**config.mk**
```make
export PLATFORM = asap7
export DESIGN_NAME = xalu_cfg_seq
export DESIGN_NICKNAME = d
export VERILOG_FILES = /design/src/rtl/xalu_cfg_seq.sv
export SDC_FILE = /design/constraint.sdc
export NUM_CORES = 1
export LEC_CHECK = 0
export BUFFER_PORTS_ARGS = -buffer_cell BUFx2_ASAP7_75t_R
export CORE_MARGIN = 1
export CORE_UTILIZATION = 30
export CORNER = WC
export CTS_BUF_LIST = BUFx4_ASAP7_75t_R
export CTS_CLUSTER_SIZE = 40
export DETAILED_ROUTE_END_ITERATION = 8
export PLACE_DENSITY_LB_ADDON = 0.15
export RECOVER_POWER = 50
export SLEW_MARGIN = 20
export SYNTH_ARGS = -nofsm -noshare
export SYNTH_HDL_FRONTEND = slang
export SYNTH_SLANG_ARGS = --single-unit
```
**constraint.sdc**
```tcl
# times in ps, capacitances in fF
create_clock -name clk -period 580 [get_ports clk]
set_clock_uncertainty 5 [all_clocks]
set_input_delay 116 -clock clk [delete_from_list [all_inputs] [get_ports clk]]
set_output_delay 116 -clock clk [all_outputs]
set_load 0.5 [all_outputs]
```
**src/rtl/xalu_cfg_seq.sv**
```systemverilog
// ALU configuration sequencer: a shadow register feeds a small FIFO of configs, and
// each queued config is driven onto configdata for its programmed number of cycles.
module xalu_cfg_seq #(
  parameter int DEPTH         = 4,
  parameter int LEN_W         = 16,
  parameter int DATA_W        = 32,
  parameter int N_W           = 5,
  parameter int ALU_FNS_W     = 4,
  parameter int ALU_CONF_BITS = 2*N_W + ALU_FNS_W
) (
  input  logic                      clk,
  input  logic                      rst,
  input  logic                      cfg_valid,
  input  logic [1:0]                cfg_addr,
  input  logic [DATA_W-1:0]         cfg_data,
  input  logic                      commit,
  input  logic                      run,
  output logic [ALU_CONF_BITS-1:0]  configdata,
  output logic                      busy,
  output logic                      done,
  output logic                      empty,
  output logic                      full,
  output logic [$clog2(DEPTH):0]    level,
  output logic                      err
);
  localparam int AW = $clog2(DEPTH);

  typedef struct packed {
    logic [ALU_FNS_W-1:0] fns;
    logic [N_W-1:0]       sela;
    logic [N_W-1:0]       selb;
    logic [LEN_W-1:0]     len;
  } cfg_t;

  typedef enum logic {IDLE, RUN} state_t;

  state_t           state;
  cfg_t             shadow;
  cfg_t             q_mem [DEPTH];
  logic [AW-1:0]    wr_ptr, rd_ptr;
  logic [LEN_W-1:0] cnt;
  logic             armed;

  cfg_t             head;
  logic [LEN_W-1:0] head_len;
  logic             last, pop, push;

  function automatic logic [ALU_CONF_BITS-1:0] conf_of(input cfg_t c);
    conf_of = '0;
    conf_of[ALU_CONF_BITS-1 -: N_W]       = c.sela;
    conf_of[ALU_CONF_BITS-N_W-1 -: N_W]   = c.selb;
    conf_of[ALU_FNS_W-1:0]                = c.fns;
  endfunction

  assign empty    = (level == '0);
  assign full     = (level == (AW+1)'(DEPTH));
  assign head     = q_mem[rd_ptr];
  assign head_len = (head.len == '0) ? LEN_W'(1) : head.len;
  assign last     = (state == RUN) && (cnt == LEN_W'(1));
  // A pop on the last cycle of an entry makes the next one active with no bubble.
  assign pop      = !empty && (((state == IDLE) && (armed || run)) || last);
  assign push     = commit && (!full || pop);

  // Queue storage is not reset; pointers and level define what is valid.
  always_ff @(posedge clk) begin
    if (push) q_mem[wr_ptr] <= shadow;
  end

  always_ff @(posedge clk) begin
    if (!rst) begin
      state      <= IDLE;
      shadow     <= '0;
      wr_ptr     <= '0;
      rd_ptr     <= '0;
      level      <= '0;
      cnt        <= '0;
      armed      <= 1'b0;
      configdata <= '0;
      busy       <= 1'b0;
      done       <= 1'b0;
      err        <= 1'b0;
    end else begin
      if (cfg_valid) begin
        case (cfg_addr)
          2'd0:    shadow.fns  <= cfg_data[ALU_FNS_W-1:0];
          2'd1:    shadow.sela <= cfg_data[N_W-1:0];
          2'd2:    shadow.selb <= cfg_data[N_W-1:0];
          default: shadow.len  <= cfg_data[LEN_W-1:0];
        endcase
      end

      if (push) wr_ptr <= wr_ptr + AW'(1);
      if (pop)  rd_ptr <= rd_ptr + AW'(1);
      level <= level + (AW+1)'(push) - (AW+1)'(pop);
      if (commit && full && !pop) err <= 1'b1;

      if ((state == IDLE) && run) armed <= 1'b1;

      if (pop) begin
        state      <= RUN;
        configdata <= conf_of(head);
        busy       <= 1'b1;
        cnt        <= head_len;
        done       <= (head_len == LEN_W'(1));
      end else if (state == RUN) begin
        if (last) begin
          state <= IDLE;
          busy  <= 1'b0;
          armed <= 1'b0;
          done  <= 1'b0;
        end else begin
          cnt  <= cnt - LEN_W'(1);
          done <= (cnt == LEN_W'(2));
        end
      end
    end
  end
endmodule

```
==> flow_metrics.py, run 1 <==
metrics = {
    "setup_path": {
        "path_delay_family": "simple AND/OR/NAND/NOR gates",
        "crit_start": "cnt[7]",
        "crit_slowest_cell": "DFFHQNx1",
        "cp.required_ps": 673,
        "critPathMaxStageDelay_ps": 93,
        "critPathLaunchType": "register",
        "reg2reg_from": "cnt[7]",
        "cp_num_cells": 9,
        "crit_chain": "AND4x2 -> NAND2x1 -> OR5x1 -> AND3x1 -> OR3x1 -> FAx1 -> XNOR2x2 -> XNOR2x2 -> AND2x2",
        "critPathKind": "register to register",
        "crit_buf_inv": 0,
        "critPathMostFrequentCell": "XNOR2x2",
        "reg2reg_depth": 9,
        "endpoint": "level[2]",
        "r2r_setup_slack_ps": 24,
        "critPathCaptureType": "register",
        "arrival_ps": 649,
        "crit_path_max_fanout": 4,
        "r2r-end": "level[2]",
    },
    "drt": {
        "wl_m4_um": 139,
        "wirelength_um": 2791,
        "via_per_inst": 7.055,
        "first_iter_violations": 155,
        "m2Wirelength_um": 1402,
        "num_vias": 8318,
        "drt_first_pass_iters": 4,
        "dr.max_layer_used": "M5",
        "route.m3.wl_um": 1203,
        "ant_nets": 0,
        "drc": 0,
        "wire_per_inst_um": 2.367,
    },
    "timing": {
        "hold_viol": 0,
        "fmax_mhz": 1800,
        "slew_violations": 0,
        "fin_setup_tns_ps": 0,
        "fin_crit_ps": 555.5,
        "fin_crit_sh_pct": 95.78,
        "setup_violations": 0,
        "rsz0062_at_grt": "false",
        "relSlewSlack_pct": 24.16,
        "worst_pin_slew_ps": 242.7,
    },
    "cts": {
        "cts-resized-gates": 0,
        "clock_path_buffers": 2,
        "clk_pin_slew_ps": 51,
        "clk_latency_ps": 121,
        "holdBufCountCts": 0,
        "cts_setup_buffers": 0,
        "cts_max_level": 4,
        "cts_inserted_buffers": 17,
        "clock-sinks": 194,
        "cts_root_buffer": "BUFx4",
        "cts_tree": "done",
    },
    "synth": {
        "netlist_area_um2": 132.0,
        "yosysSeqAreaShare_pct": 42.85,
        "syn_inst": 1023,
        "syn-num-nets": 1063,
        "ys_ff_latch": 194,
        "syn_area_per_cell_um2": 0.1291,
        "yosysWarnings": 1,
        "async_reset_ff_share_pct": 0,
        "yosysUniqueCellTypes": 31,
        "synth_flop_cell": "DFFHQNx1",
    },
    "layout": {
        "synthToLayoutAreaGrowth_pct": 4.594,
        "n_fill_cell": 2054,
        "nets": 1052,
        "instances_no_fill": 1179,
        "drive_gt1_share_pct": 38.24,
        "n_antenna_cell": 0,
    },
    "floorplanning": {
        "die_w_um": 22.98,
        "rows": 77,
        "io_pins": 61,
        "start_util_pct": 30.39,
        "die_h_um": 22.98,
        "fp.coreArea_um2": 434.5,
        "die_area_um2": 527.9,
    },
    "min_path": {
        "hold_path_class": "input pin to register",
        "min_from": "cfg_data[8]",
    },
    "power_and_ir_drop": {
        "peakVddDrop_v": 0.002197,
        "power.leakage_nw": 1570,
        "power_density_mw_per_mm2": 9820,
    },
    "global_route": {
        "first_global_vias": 7313,
        "grt_usage_pct": 6.479,
        "grt_pass1_wl_um": 4219,
        "grt_max_degree": 48,
        "grt_overflow": 0,
    },
    "job": {
        "maxCapViolCount": 0,
    },
    "placement": {
        "numPortBuffers": 44,
        "routabilityCongestion": 0.5321,
        "dpl.hpwl_um": 1842,
        "dp_cells": 1147,
    },
    "status": {
        "status": "complete, no violations",
    },
}
-- flip-flops by register name (all words and copies together), names as in the netlist, 2 cells and up, named ones only --
signal,cells
cnt,16
shadow,30
wr_ptr,2
configdata,14
q_mem,120
rd_ptr,2
level,3
-- cell usage after synthesis (2+ instances only) --
master,n,area (µm²)
AND2x2,114,9.973
OR2x2,4,0.3499
NOR2x1,5,0.4374
OR3x1,35,3.062
AOI211x1,3,0.5249
AND4x1,10,1.021
XNOR2x2,5,0.8019
BUFx6f,4,0.5832
OR4x1,7,0.7144
DFFHQNx1,194,56.57
AO21x1,26,2.274
OR5x1,4,0.4666
AND3x1,12,1.050
OA211x2,104,12.13
NAND2x1,127,11.11
OA21x2,42,4.287
BUFx3,6,0.5249
OA33x2,2,0.2916
AOI21x1,99,11.55
OAI21x1,9,1.050
INVx1,99,4.330
BUFx2,103,7.509
-- power breakdown --
group / switching (W) / internal (W) / leakage, nW
registers: 0.0000725 / 0.000543 / 584
logic: 0.000260 / 0.000303 / 931
clock network: 0.000121 / 0.0000554 / 54.9
total: 0.000453 / 0.000901 / 1570
-- area by class of cell --
type / instances / area, µm² / area share, %
clock buffers: 17 / 1.735 / 1.256
clock inverters: 15 / 1.983 / 1.436
inverters: 99 / 4.330 / 3.136
multi-input cells: 616 / 62.40 / 45.19
flip-flops and latches: 194 / 56.60 / 40.99
well taps: 154 / 4.491 / 3.252
repair buffers: 84 / 6.546 / 4.741
-- worst min-delay path by stage --
stage / to / slack [ps] / cells after the start
2_1_floorplan: q_mem[1][0] / 69 / 1
3_3_place_gp: q_mem[1][0] / 73 / 1
3_5_place_dp: q_mem[1][0] / 73 / 1
4_1_cts: shadow[8] / 25 / 2
5_1_grt: shadow[8] / 16 / 2
6_report: shadow[8] / 33 / 2
-- placed cells by master, fill, tap and decap left out, drive strengths merged --
| cell | instances |
|---|---|
| XNOR2 | 5 |
| NAND2 | 127 |
| AND5 | 2 |
| FA | 1 |
| INV | 112 |
| AO21 | 26 |
| DFFHQN | 194 |
| OAI21 | 9 |
| OR2 | 4 |
| AOI22 | 1 |
| CKINVDC | 2 |
| NOR2 | 5 |
| AO32 | 1 |
| BUF | 101 |
| OA33 | 2 |
| OR4 | 7 |
| AND2 | 115 |
| AND4 | 11 |
| OR3 | 35 |
| NAND3 | 1 |
| AND3 | 12 |
| OA211 | 104 |
| AOI21 | 99 |
| AOI211 | 3 |
| OA21 | 42 |
| OR5 | 4 |
-- cells by family after synthesis --
group / count (synthesis) / synth area share (%)
xor+xnor: 5 / 0.6074
fa+ha+maj: 1 / 0.1546
compound gates: 287 / 24.52
buf+inv: 213 / 9.895
flops: 194 / 42.85
simple gates: 323 / 21.98
-- through the flow --
stage	cell area [µm²]	utilization, %	setup WS, ps	hold WS [ps]	power, W
floorplan	132.0	-	0.5350	69.42	0.001124
global placement	134.4	30.94	27.18	72.69	0.001197
detailed placement	134.4	30.94	25.52	73.38	0.001200
CTS	138.1	31.79	15.29	25.07	0.001367
global route	138.1	31.78	9.469	15.78	0.001415
finish	138.1	31.78	24.46	32.76	0.001356
-- worst reg2reg max path, stage by stage, from the launching register on --
cell and delay [ps]:
DFFHQNx1 93, AND4x2 70, NAND2x1 22, OR5x1 79, AND3x1 37, OR3x1 55
FAx1 38, XNOR2x2 63, XNOR2x2 42, AND2x2 28
-- per-layer routing --
metal | GRT usage (%) | up-vias
M4 | 1.495 | 36
M3 | 11.32 | 261
M2 | 17.43 | 4673
M1 | - | 3348
M5 | 1.634 | 0
M7 | 0 | -
M6 | 0 | 0
No activity file was read; power rests on OpenSTA's default activity.
==> run 2: changes to the inputs <==
==> constraint.sdc (replaced) <==
# times in ps, capacitances in fF
create_clock -name clk -period 485 [get_ports clk]
set_clock_uncertainty 5 [all_clocks]
set_input_delay 97 -clock clk [delete_from_list [all_inputs] [get_ports clk]]
set_output_delay 97 -clock clk [all_outputs]
set_load 0.5 [all_outputs]
==> run 2 against run 1 <==
The run now ends with setup timing unresolved. Clock power increased by 15%. Combinational power up 32%. Flip-flop and latch count did not move.
==> flow_metrics.py, run 2 (synthesis results as in run 1) <==
metrics = {
    "power_and_ir_drop": {
        "peakVddDrop_v": 0.002976,
        "p_total_w": 0.001681,
        "power_density_mw_per_mm2": 11310,
        "power.leakage_nw": 1893,
    },
    "cts": {
        "cts_max_level": 4,
        "clk_pin_slew_ps": 48,
        "clock-sinks": 194,
        "cts_inserted_buffers": 17,
        "clk_latency_ps": 123,
        "cts_tree": "done",
        "clock_path_buffers": 2,
        "cts_root_buffer": "BUFx4",
    },
    "setup_path": {
        "crit_slowest_cell": "DFFHQNx1",
        "critPathKind": "register to register",
        "reg2reg_depth": 10,
        "critPathLaunchType": "register",
        "arrival_ps": 631,
        "reg2reg_from": "cnt[6]",
        "r2r-end": "q_mem[1][10]",
        "r2r_setup_slack_ps": -55,
        "crit_path_max_fanout": 9,
        "cp.required_ps": 576,
        "critPathMaxStageDelay_ps": 88,
        "critPathCaptureType": "register",
        "crit_chain": "AND4x2 -> NAND2x1 -> OR5x1 -> BUFx2 -> BUFx3 -> AND2x4 -> OR3x2 -> BUFx6f -> BUFx12f -> AOI21x1",
    },
    "placement": {
        "dpl_cell_area_um2": 138.2,
        "dp_cells": 1189,
        "routabilityCongestion": 0.5311,
        "dpl.hpwl_um": 1956,
        "numPortBuffers": 44,
    },
    "global_route": {
        "first_global_vias": 7745,
        "grt_pass1_wl_um": 4540,
        "grt_usage_pct": 7.048,
        "grt_overflow": 0,
        "grt_max_degree": 57,
    },
    "layout": {
        "largest_reg_flops": 120,
        "drive_gt1_share_pct": 43.53,
        "regMostFlops": "q_mem",
        "n_antenna_cell": 0,
        "synthToLayoutAreaGrowth_pct": 12.51,
        "top_regs": "q_mem x120, shadow x30, cnt x16",
        "nets": 1139,
        "utilization_pct": 34.19,
        "final_common_cell": "DFFHQNx1",
        "n_fill_cell": 2086,
        "instances_no_fill": 1266,
        "fin_area_um2": 148.5,
        "final_cell_mix": "DFFHQNx1 (193), NAND2x1 (127), AND2x2 (114), BUFx2 (108), OA211x2 (104)",
    },
    "floorplanning": {
        "die_w_um": 22.98,
        "die_h_um": 22.98,
        "io_pins": 61,
        "rows": 77,
        "fp.coreArea_um2": 434.5,
        "die_area_um2": 527.9,
        "start_util_pct": 30.39,
    },
    "timing": {
        "fin_crit_sh_pct": 111.3,
        "fmax_mhz": 1853,
        "setup_slack_ps": -54.62,
        "relSlewSlack_pct": 27.00,
        "fin_crit_ps": 539.6,
        "slew_violations": 0,
        "hold_viol": 0,
        "rsz0062_at_grt": "true",
        "worst_pin_slew_ps": 233.6,
        "setup_violations": 124,
    },
    "drt": {
        "num_vias": 8762,
        "ant_nets": 0,
        "wire_per_inst_um": 2.426,
        "via_per_inst": 6.921,
        "first_iter_violations": 193,
        "wirelength_um": 3071,
        "drt_first_pass_iters": 4,
        "drc": 0,
    },
    "status": {
        "violations": "setup timing",
        "status": "finished with violations",
    },
    "min_path": {
        "hold_path_class": "input pin to register",
        "hold_depth": 2,
        "min_from": "cfg_data[7]",
        "min_to": "shadow[7]",
    },
    "job": {
        "maxCapViolCount": 0,
    },
}
[run 2: worst max-delay path, delay by kind of cell (launching register included)]
kind / cells / cell delay, ps
buffers and inverters: 4 / 132
AOI/OAI and AO/OA: 1 / 19
and+or+nand+nor: 5 / 265
DFF: 1 / 88
[run 2: cell type report]
class	count	area, µm²	area share (%)
clock buffer	17	1.735	1.168
clock inverter	15	1.589	1.070
inverter	99	4.345	2.925
multi-input combinational	616	62.50	42.08
sequential	194	56.60	38.10
tap	154	4.491	3.023
timing repair buffer	171	17.28	11.63
[run 2: metal layers]
metal	up-vias	GRT usage, %	wire length [µm]
M5	0	1.634	47
M4	31	1.582	146
M1	3522	-	-
M3	243	13.12	1405
M2	4966	18.16	1472
M6	0	0	0
M7	-	0	0
[run 2: what timing repair did]
action,CTS,global route
gates resized for setup,81,10
endpoints found under the hold margin,0,6
setup buffers,8,12
pin swaps,3,3
gates cloned,17,2
endpoints found under the setup margin,141,131
hold buffers,0,6
[run 2: report_power, final]
group | internal (W) | switching [W] | leakage, nW
sequential | 0.000649 | 0.0000858 | 584
clock | 0.0000634 | 0.000140 | 50.6
combinational | 0.000412 | 0.000329 | 1260
[run 2: metrics by stage]
step                      TNS, ps  hold WS [ps]  setup WS, ps
after floorplan            -109.6         69.42        -94.47
after global placement     -850.3         72.36        -55.40
after detailed placement   -919.2         73.14        -57.02
after CTS                   -3709         5.833        -56.68
after global routing        -5724      -0.08114        -66.94
final                       -4163         15.48        -54.62
[run 2: worst max path at each step]
stage	slack, ps	start	cells past startpoint	end
after global placement	-55	cnt[6]	9	level[2]
after CTS	-57	cnt[2]	9	level[2]
after detailed placement	-57	cnt[6]	9	level[2]
final	-55	cnt[6]	10	q_mem[1][10]
after floorplan	-94	cnt[8]	9	level[2]
after global routing	-67	cnt[6]	9	level[2]
==> run 3: changes to the inputs <==
--- a/config.mk
+++ b/config.mk
@@ -6,7 +6,7 @@
 export NUM_CORES = 1
 export LEC_CHECK = 0
 export BUFFER_PORTS_ARGS = -buffer_cell BUFx2_ASAP7_75t_R
-export CORE_MARGIN = 1
+export CORE_MARGIN = 1.2
 export CORE_UTILIZATION = 30
 export CORNER = WC
 export CTS_BUF_LIST = BUFx4_ASAP7_75t_R
==> run 3 against run 2 <==
Final area shrank 1.1%. Wire length barely moved. First-iteration DRC count fell by 36%. Final cell count fell by 0.87%. Worst hold slack better by 0.52 ps. The run still ends with setup timing unresolved. Largest power group unchanged. Register-to-register slack improved by 5 ps. Highest routed layer unchanged. Maximum frequency up 0.86%. Non-clock buffer count fell by 8. Global-route usage shrank 0.57 points. Clock-buffer cell count up 1.
==> flow_metrics.py, run 3 (synthesis results as in run 1) <==
metrics = {
    "cts": {
        "cts_tree": "done",
        "clock_path_buffers": 2,
        "cts_max_level": 4,
        "cts_root_buffer": "BUFx4",
        "cts_inserted_buffers": 17,
        "clk_pin_slew_ps": 47,
        "clk_latency_ps": 121,
        "clock-sinks": 194,
    },
    "global_route": {
        "grt_usage_pct": 6.480,
        "first_global_vias": 7613,
        "grt_pass1_wl_um": 4407,
        "grt_max_degree": 47,
        "grt_overflow": 0,
    },
    "timing": {
        "setup_violations": 124,
        "setup_slack_ps": -50.04,
        "fin_crit_sh_pct": 110.3,
        "worst_pin_slew_ps": 224.9,
        "hold_viol": 0,
        "fmax_mhz": 1869,
        "fin_setup_tns_ps": -2811,
        "relSlewSlack_pct": 29.71,
        "rsz0062_at_grt": "true",
        "fin_crit_ps": 535.0,
        "slew_violations": 0,
    },
    "setup_path": {
        "arrival_ps": 628,
        "r2r_setup_slack_ps": -50,
        "critPathLaunchType": "register",
        "critPathCaptureType": "register",
        "crit_path_max_fanout": 3,
        "cp.required_ps": 578,
        "critPathKind": "register to register",
    },
    "placement": {
        "dp_cells": 1193,
        "numPortBuffers": 44,
        "routabilityCongestion": 0.5274,
        "dp_slack_ps": -58.14,
        "dpl.hpwl_um": 1975,
    },
    "floorplanning": {
        "fp.coreArea_um2": 434.5,
        "io_pins": 61,
        "rows": 77,
        "start_util_pct": 30.39,
        "die_w_um": 23.38,
        "die_area_um2": 546.5,
        "die_h_um": 23.38,
    },
    "drt": {
        "wl_m4_um": 158,
        "ant_nets": 0,
        "route.m3.wl_um": 1364,
        "via_per_inst": 6.930,
        "wire_per_inst_um": 2.445,
        "drt_first_pass_iters": 3,
        "num_vias": 8697,
        "wirelength_um": 3068,
        "m2Wirelength_um": 1497,
        "first_iter_violations": 124,
        "drc": 0,
    },
    "min_path": {
        "hold_path_class": "input pin to register",
    },
    "status": {
        "violations": "setup timing",
        "status": "finished with violations",
    },
    "layout": {
        "final_common_cell": "DFFHQNx1",
        "largest_reg_flops": 120,
        "synthToLayoutAreaGrowth_pct": 11.29,
        "n_antenna_cell": 0,
        "utilization_pct": 33.82,
        "nets": 1131,
        "instances_no_fill": 1255,
        "top_regs": "q_mem x120, shadow x30, cnt x16",
        "regMostFlops": "q_mem",
        "final_cell_mix": "DFFHQNx1 (193), NAND2x1 (127), AND2x2 (114), BUFx2 (110), OA211x2 (104)",
        "drive_gt1_share_pct": 43.05,
    },
    "power_and_ir_drop": {
        "power_density_mw_per_mm2": 11350,
        "power.leakage_nw": 1845,
        "peakVddDrop_v": 0.003254,
    },
    "job": {
        "maxCapViolCount": 0,
    },
}
-- run 3: changes by cell type in the layout (fill, tap and decap cells not counted), sizes merged --
| cell | before | now |
|---|---|---|
| BUF | 188 | 181 |
| CKINVDC | 1 | 0 |
| INV | 113 | 110 |
-- run 3: cell type report --
cell class                      count  area [µm²]
Fill cell                        2050       287.5
Multi-Input combinational cell    616       62.56
Sequential cell                   194       56.60
Timing Repair Buffer              163       16.24
Tap cell                          154       4.491
Inverter                           99       4.345
Clock buffer                       18       1.837
Clock inverter                     11      0.8456
-- run 3: worst paths after layout --
| kind | cells after the start | start | endpoint |
|---|---|---|---|
| worst max-delay path | 9 | cnt[10] | level[2] |
| worst min-delay path | 2 | cfg_data[14] | shadow[14] |
| worst max register to register | 9 | cnt[10] | level[2] |
| worst min register to register | 1 | q_mem[1][0] | q_mem[1][0] |
-- run 3: what timing repair did --
| action | in CTS | in global routing |
|---|---|---|
| resized for setup | 30 | 59 |
| hold buffers | 0 | 6 |
| setup endpoints to repair | 145 | 127 |
| pin swaps | 10 | 7 |
| endpoints found under the hold margin | 0 | 6 |
| setup buffers | 3 | 9 |
| gates cloned | 3 | 13 |
-- run 3: critical path, stage by stage (launching register included) --
cell and delay (ps):
DFFHQNx1 90, AND4x2 65, NAND2x1 20, OR5x1 74
AND3x1 32, OR3x1 54, FAx1 39, XNOR2x2 64
XNOR2x2 42, AND2x2 28
-- run 3: routing by layer --
metal / GRT usage, % / up-vias / share of wire (%)
M7: 0 / - / 0
M6: 0 / 0 / 0
M5: 1.454 / 0 / 1.6
M4: 1.808 / 43 / 5.1
M3: 11.49 / 290 / 44
M2: 17.02 / 4861 / 49
M1: - / 3503 / -
-- run 3: through the flow --
stage	hold WS (ps)	instance area, µm²	power [W]
after floorplan	69.42	132.0	0.001344
after global placement	71.41	138.4	0.001470
after detailed placement	72.50	138.4	0.001473
after CTS	6.432	142.6	0.001661
after global routing	1.043	146.9	0.001737
final	16.00	146.9	0.001667
-- run 3: where the power goes --
part           total, W  internal [W]  switching (W)  leakage (nW)
Combinational  0.000743      0.000412       0.000330          1220
Sequential     0.000736      0.000649      0.0000865           584
Clock          0.000188     0.0000599       0.000128          42.4
